==> src/rtl/alu_op_scheduler_pkg.sv <==
// Shared definitions for the ALU operation scheduler: opcode encodings,
// register-write encodings and the captured-request record.
package alu_op_scheduler_pkg;

    localparam logic [4:0] OP_ADD  = 5'd0;
    localparam logic [4:0] OP_SUB  = 5'd1;
    localparam logic [4:0] OP_AND  = 5'd2;
    localparam logic [4:0] OP_OR   = 5'd3;
    localparam logic [4:0] OP_XOR  = 5'd4;
    localparam logic [4:0] OP_NOT  = 5'd5;
    localparam logic [4:0] OP_SHL  = 5'd6;
    localparam logic [4:0] OP_SHR  = 5'd7;
    localparam logic [4:0] OP_MOV  = 5'd8;
    localparam logic [4:0] OP_INC  = 5'd9;
    localparam logic [4:0] OP_DEC  = 5'd10;
    localparam logic [4:0] OP_MUL  = 5'd11;
    localparam logic [4:0] OP_DIV  = 5'd12;
    localparam logic [4:0] OP_CMP  = 5'd13;
    localparam logic [4:0] OP_SETF = 5'd14;
    localparam logic [4:0] OP_CLRF = 5'd15;
    localparam logic [4:0] OP_CPLF = 5'd16;
    // Encodings above this value are undefined.
    localparam logic [4:0] OP_LAST = OP_CPLF;

    localparam logic [1:0] RESP_WR_NONE = 2'b00;
    localparam logic [1:0] RESP_WR_R0   = 2'b01;
    localparam logic [1:0] RESP_WR_R0R1 = 2'b11;

    typedef struct packed {
        logic [4:0]  opcode;
        logic [15:0] op1;
        logic [15:0] op2;
        logic [3:0]  bitpos;
    } alu_req_t;

    function automatic logic is_muldiv(input logic [4:0] opc);
        return (opc == OP_MUL) || (opc == OP_DIV);
    endfunction

    // Divide by zero only produces the saturated quotient in result_0.
    function automatic logic [1:0] resp_wr_en_f(input logic [4:0] opc, input logic [15:0] op2);
        logic [1:0] wr;
        case (opc)
            OP_MUL:                            wr = RESP_WR_R0R1;
            OP_DIV:                            wr = (op2 == 16'h0000) ? RESP_WR_R0 : RESP_WR_R0R1;
            OP_CMP, OP_SETF, OP_CLRF, OP_CPLF: wr = RESP_WR_NONE;
            default:                           wr = (opc <= OP_LAST) ? RESP_WR_R0 : RESP_WR_NONE;
        endcase
        return wr;
    endfunction

endpackage

==> src/rtl/alu_op_scheduler_rr_arbiter.sv <==
// Combinational round-robin arbiter: one-hot grant to the first valid
// requester at or above rr_ptr_i, wrapping modulo NUM_REQ.
module rr_arbiter #(
    parameter int NUM_REQ = 2,
    parameter int ID_W    = 1
) (
    input  logic [NUM_REQ-1:0] req_valid_i,
    input  logic [ID_W-1:0]    rr_ptr_i,
    output logic [NUM_REQ-1:0] grant_o,
    output logic [ID_W-1:0]    grant_id_o,
    output logic               grant_vld_o
);

    logic [ID_W-1:0] idx;

    // Scan from the farthest offset down so the nearest valid requester wins.
    always_comb begin
        grant_o     = '0;
        grant_id_o  = '0;
        grant_vld_o = 1'b0;
        idx         = '0;
        for (int k = NUM_REQ - 1; k >= 0; k--) begin
            idx = ID_W'((int'(rr_ptr_i) + k) % NUM_REQ);
            if (req_valid_i[idx]) begin
                grant_o      = '0;
                grant_o[idx] = 1'b1;
                grant_id_o   = idx;
                grant_vld_o  = 1'b1;
            end
        end
    end

endmodule

==> src/rtl/alu_op_scheduler.sv <==
// Shares one combinational ALU between NUM_REQ requesters; owns the
// architectural flag register and returns tagged responses.
module alu_op_scheduler
    import alu_op_scheduler_pkg::*;
#(
    parameter int NUM_REQ    = 2,
    parameter int ID_W       = 1,
    parameter int MULDIV_LAT = 3
) (
    input  logic                  clk,
    input  logic                  reset_n,
    input  logic                  flush,
    input  logic [NUM_REQ-1:0]    req_valid,
    output logic [NUM_REQ-1:0]    req_ready,
    input  logic [NUM_REQ*5-1:0]  req_opcode,
    input  logic [NUM_REQ*16-1:0] req_op1,
    input  logic [NUM_REQ*16-1:0] req_op2,
    input  logic [NUM_REQ*4-1:0]  req_bitpos,
    output logic [4:0]            alu_opcode,
    output logic [15:0]           alu_operand_1,
    output logic [15:0]           alu_operand_2,
    output logic [3:0]            alu_bit_position,
    output logic [15:0]           alu_current_flags,
    input  logic [15:0]           alu_result_0,
    input  logic [15:0]           alu_result_1,
    input  logic [15:0]           alu_next_flags,
    output logic                  resp_valid,
    input  logic                  resp_ready,
    output logic [ID_W-1:0]       resp_id,
    output logic [15:0]           resp_result_0,
    output logic [15:0]           resp_result_1,
    output logic [1:0]            resp_wr_en,
    output logic [15:0]           flags,
    output logic                  busy
);

    localparam logic [1:0] S_IDLE = 2'd0;
    localparam logic [1:0] S_EXEC = 2'd1;
    localparam logic [1:0] S_RESP = 2'd2;

    localparam int CNT_W = (MULDIV_LAT > 1) ? $clog2(MULDIV_LAT) : 1;

    logic [NUM_REQ-1:0][4:0]  opc_a;
    logic [NUM_REQ-1:0][15:0] op1_a;
    logic [NUM_REQ-1:0][15:0] op2_a;
    logic [NUM_REQ-1:0][3:0]  bp_a;

    assign opc_a = req_opcode;
    assign op1_a = req_op1;
    assign op2_a = req_op2;
    assign bp_a  = req_bitpos;

    logic [1:0]       state_q, state_d;
    logic [ID_W-1:0]  rr_ptr_q, rr_ptr_d;
    logic [15:0]      flags_q, flags_d;
    alu_req_t         op_q, op_d;
    logic [ID_W-1:0]  id_q, id_d;
    logic [CNT_W-1:0] cnt_q, cnt_d;
    logic [15:0]      res0_q, res0_d;
    logic [15:0]      res1_q, res1_d;
    logic [1:0]       wr_en_q, wr_en_d;

    logic [NUM_REQ-1:0] grant;
    logic [ID_W-1:0]    grant_id;
    logic               grant_vld;
    logic               in_idle;
    logic               in_exec;
    logic               handshake;

    rr_arbiter #(
        .NUM_REQ (NUM_REQ),
        .ID_W    (ID_W)
    ) u_arb (
        .req_valid_i (req_valid),
        .rr_ptr_i    (rr_ptr_q),
        .grant_o     (grant),
        .grant_id_o  (grant_id),
        .grant_vld_o (grant_vld)
    );

    assign in_idle   = (state_q == S_IDLE);
    assign in_exec   = (state_q == S_EXEC);
    // A flush in IDLE suppresses the grant for that cycle.
    assign req_ready = (in_idle && !flush) ? grant : '0;
    assign handshake = in_idle && !flush && grant_vld;

    always_comb begin
        state_d  = state_q;
        rr_ptr_d = rr_ptr_q;
        flags_d  = flags_q;
        op_d     = op_q;
        id_d     = id_q;
        cnt_d    = cnt_q;
        res0_d   = res0_q;
        res1_d   = res1_q;
        wr_en_d  = wr_en_q;
        case (state_q)
            S_IDLE: begin
                if (handshake) begin
                    op_d.opcode = opc_a[grant_id];
                    op_d.op1    = op1_a[grant_id];
                    op_d.op2    = op2_a[grant_id];
                    op_d.bitpos = bp_a[grant_id];
                    id_d        = grant_id;
                    rr_ptr_d    = (int'(grant_id) == NUM_REQ - 1) ? '0 : grant_id + ID_W'(1);
                    cnt_d       = is_muldiv(opc_a[grant_id]) ? CNT_W'(MULDIV_LAT - 1) : '0;
                    state_d     = S_EXEC;
                end
            end
            S_EXEC: begin
                if (flush) begin
                    state_d = S_IDLE;
                end else if (cnt_q != '0) begin
                    cnt_d = cnt_q - CNT_W'(1);
                end else begin
                    res0_d  = alu_result_0;
                    res1_d  = alu_result_1;
                    flags_d = alu_next_flags;
                    wr_en_d = resp_wr_en_f(op_q.opcode, op_q.op2);
                    state_d = S_RESP;
                end
            end
            S_RESP: begin
                if (flush || resp_ready) state_d = S_IDLE;
            end
            default: state_d = S_IDLE;
        endcase
    end

    always_ff @(posedge clk or negedge reset_n) begin
        if (!reset_n) begin
            state_q  <= S_IDLE;
            rr_ptr_q <= '0;
            flags_q  <= '0;
            op_q     <= '0;
            id_q     <= '0;
            cnt_q    <= '0;
            res0_q   <= '0;
            res1_q   <= '0;
            wr_en_q  <= '0;
        end else begin
            state_q  <= state_d;
            rr_ptr_q <= rr_ptr_d;
            flags_q  <= flags_d;
            op_q     <= op_d;
            id_q     <= id_d;
            cnt_q    <= cnt_d;
            res0_q   <= res0_d;
            res1_q   <= res1_d;
            wr_en_q  <= wr_en_d;
        end
    end

    assign alu_opcode        = in_exec ? op_q.opcode : '0;
    assign alu_operand_1     = in_exec ? op_q.op1    : '0;
    assign alu_operand_2     = in_exec ? op_q.op2    : '0;
    assign alu_bit_position  = in_exec ? op_q.bitpos : '0;
    assign alu_current_flags = flags_q;

    assign resp_valid    = (state_q == S_RESP);
    assign resp_id       = id_q;
    assign resp_result_0 = res0_q;
    assign resp_result_1 = res1_q;
    assign resp_wr_en    = wr_en_q;
    assign flags         = flags_q;
    assign busy          = !in_idle;

endmodule

==> config.mk <==
export PLATFORM = asap7
export DESIGN_NAME = alu_op_scheduler
export DESIGN_NICKNAME = d
export VERILOG_FILES = /design/src/rtl/alu_op_scheduler_pkg.sv /design/src/rtl/alu_op_scheduler_rr_arbiter.sv /design/src/rtl/alu_op_scheduler.sv
export SDC_FILE = /design/constraint.sdc
export NUM_CORES = 1
export LEC_CHECK = 0
export BUFFER_PORTS_ARGS = -buffer_cell BUFx4_ASAP7_75t_R
export CORE_AREA = 1.5 1.5 15.9 16.1
export CORNER = TC
export CTS_CLUSTER_DIAMETER = 40
export DETAILED_ROUTE_END_ITERATION = 6
export DIE_AREA = 0 0 17.4 17.6
export PLACE_DENSITY = 0.69
export SYNTH_ARGS = -nofsm -noshare
export SYNTH_HDL_FRONTEND = slang
export SYNTH_SLANG_ARGS = --single-unit
==> constraint.sdc <==
# times in ps, capacitances in fF
create_clock -name clk -period 250 [get_ports clk]
set_clock_uncertainty 15 [all_clocks]
set_input_delay 75 -clock clk [delete_from_list [all_inputs] [get_ports clk]]
set_output_delay 75 -clock clk [all_outputs]
set_load 0.5 [all_outputs]
==> metrics.md <==
| Metric | Value |
|---|---|
| Outcome | `finished, violations left` |
| Post-DP HPWL | `1.68 mm` |
| Total track usage | `8.91%` |
| Crit. End Element | `output pin` |
| Drt first pass iters | `3` |
| Max Clock Freq | `2920 MHz` |
| Leading area contributor after synthesis | `DFFASRHQNx1` |
| Final WL | `2.31 mm` |
| I/O pin total | `between 200 and 250` |
| Routed via count | `6596` |
| Largest net degree at the start of global routing | `34` |
| CP peak stage delay | `69 ps` |
| CP Launch Type | `register` |
| TritonCTS buffer count | `9` |
| First-pass GRT wire length | `3.41 mm` |
| Static Leakage | `117 nW` |
| Antenna diode count | `0` |
| Cells after synthesis | `between 400 and 500` |
| Input/output buffers | `roughly 250` |
| Remaining antenna violation count | `0` |
| Routability cong. | `0.549` |
| Most used cell, CP | `BUFx6f` |
| Die footprint | `306 um^2` |
| Routed WL per cell | `2.24 um` |
| Placed cell areas | `108 um^2` |
| Vias in the first global route | `between 6000 and 7000` |
| Post-synthesis sequential area ratio | `51.4%` |
| Max IR drop VDD | `4.44 mV` |
| DRT iter0 DRCs | `160` |
| Clk buf depth | `2` |
| CP top delay family | `flip-flops` |
| Final net count | `around 1100` |
| Worst hold slack | `14.3 ps` |
| Hold Path Class | `in -> async` |
| Synthesized area | `between 70 and 80 um^2` |
| Total grt overflow | `0` |
| Root Buffer | `BUFx4` |
| Syn Area/Cell | `0.144 um^2` |
| YS warnings | `1` |
| Min Tclk post-route | `342 ps` |
| Critical Path Slowest Stage Cell | `DFFASRHQNx1` |
| Synth cell types | `32` |
| RSZ-0062 raised after global routing | `true` |
| Die Width | `17.4 um` |
| Chip Height | `17.6 um` |
| Crit path buf inv count | `3` |
| Synth area leaders | `DFFASRHQNx1 (51%), AO222x2 (7.8%), INVx1 (6.1%), AND2x2 (6.0%), AND3x1 (4.9%)` |
| Yosys reg bits | `97` |
| Core area | `206 um^2` |
| Worst Setup Path Type | `reg -> out` |
| Initial Utilization | `a little over a third` |
| H-tree depth | `3` |
| Max-slew headroom | `about three quarters` |
| Number of remaining DRC errors | `0` |
| Crit Path Max Fanout | `2` |
| Final-report hold violation count | `0` |
| CTS tree | `built` |
| Worst-path clk slew | `32 ps` |
| Finished Cell Area | `about 120 um^2` |
| Register Area | `between 30 and 40 um^2` |
| Total power | `0.00204 W` |
| Skew-Pair Late Insertion Delay | `between 60 and 70 ps` |
| Max-cap check violation count | `0` |
| Area of the multi-input gates | `30.1 um^2` |
| PD cells | `16600 nW/um^2` |
| PnR worst setup slack | `-91.9 ps` |
| Clock Sinks | `97` |
| Setup violators final | `209` |
| Cell Rows | `53` |
| Synth top area share | `51.4%` |
| Crit path cell chain | `BUFx3, NAND2x2, NOR2x2, BUFx6f, AND3x4, BUFx6f` |
| Ratio of cells with drive above 1 in the final layout | `58.5%` |
| WP data arrival | `252 ps` |
| Fill cells | `between 1000 and 1500` |
| Max Slew Vio Count | `0` |
| Area delta synth->final | `71.4%` |
| Least-Margin Pin Slew | `79.4 ps` |
| Failing checks | `negative setup slack` |
| Final Cycle Share | `137%` |
| Dpl ws | `-37.1 ps` |
| Worst path required time | `160 ps` |
| Via/cell ratio | `6.42` |
metal layers:
metal / vias up / routed length, um / track usage [%]
M1: 2386 / - / -
M2: 3470 / 774 / 18.6
M3: 578 / 998 / 16.3
M4: 160 / 370 / 5.50
M5: 2 / 163 / 3.69
M6: 0 / 0 / 0
M7: - / 0 / 0
where the power goes:
part | switching [W] | internal (W)
logic | 0.000380 | 0.000686
registers | 0.0000800 | 0.000621
clock network | 0.000165 | 0.000106
total | 0.000625 | 0.00141
area by class of cell:
cell class,instances,share of cell area [%]
clock buffer,11,1.06
clock inverter,4,0.512
inverter,100,3.88
multi-input combinational,251,24.6
sequential,97,30.0
tap,106,2.52
tie,97,3.46
timing repair buffer,362,34.0
kinds of logic (layout without fill, tap and decap cells):
family,Yosys count,in the layout,synth area share (%)
buffers and inverters,147,477,11.7
DFF,97,97,51.4
other,1,97,0.0612
AOI/OAI and AO/OA,120,121,20.3
and+or+nand+nor,130,130,16.5
timing repair:
item / CTS / global route
endpoints found under the hold margin: 14 / 0
pin swaps: 32 / 23
setup buffers: 47 / 24
endpoints found under the setup margin: 202 / 208
hold buffers: 1 / 0
cloned: 11 / 0
gates resized for setup: 205 / 33
worst paths after layout:
kind                            start          endpoint  slack (ps)  depth (start not counted)
max in group asynchronous     reset_n          op_q[10]         127                          3
max reg2reg                state_q[0]          op_q[38]         -58                         10
min reg2reg                  op_q[35]          op_q[35]          49                          1
min                           reset_n  resp_result_1[9]          14                          2
max                        state_q[0]      req_ready[1]         -92                          6
min in group clk           resp_ready        state_q[1]          23                          3
sequential cells by signal, indices dropped and copies added (netlist names):
signal	count
alu_current_flags	16
cnt_q	2
op_q	41
resp_id	1
resp_result_0	16
resp_result_1	16
resp_wr_en	2
rr_ptr_q	1
state_q	2
Yosys cell counts:
cell	instances
OR2x2	1
AND5x1	2
BUFx12f	1
OAI22x1	1
BUFx2	36
OA211x2	10
AOI21x1	7
AND3x1	40
NAND2x1	12
TIEHIx1	1
NAND2x2	1
NOR2x2	1
OR4x1	2
OA21x2	6
OAI21x1	2
DFFASRHQNx1	97
AO21x1	39
BUFx6f	3
AOI22x1	1
AND3x4	1
INVx1	99
AO221x1	1
AO222x2	32
OR3x1	4
AND4x1	5
AO21x2	20
NOR2x1	12
AND2x2	49
INVx2	1
AO211x2	1
BUFx4f	2
BUFx3	5
cells in the final DEF, fill, tap and decap left out, types with 9 or more instances in the layout:
cell type    instances
AND2x4              48
AND3x1              38
AO21x1              39
AO21x2              20
AO222x2             32
BUFx3               70
BUFx4              149
BUFx4f              56
BUFx6f              87
DFFASRHQNx1         97
INVx1               74
INVx2               26
NAND2x1              9
NOR2x2               9
OA211x2             10
TIEHIx1             97
metrics by stage:
stage / utilization (%) / std cells / setup TNS [ps]
final: 59.6 / 1028 / -8308
after global placement: 52.4 / 935 / -2757
after floorplan: - / 591 / -847
after detailed placement: 52.4 / 935 / -2949
after CTS: 58.2 / 1007 / -8134
after global routing: 59.6 / 1028 / -9997
No activity file was read; power rests on OpenSTA's default activity.
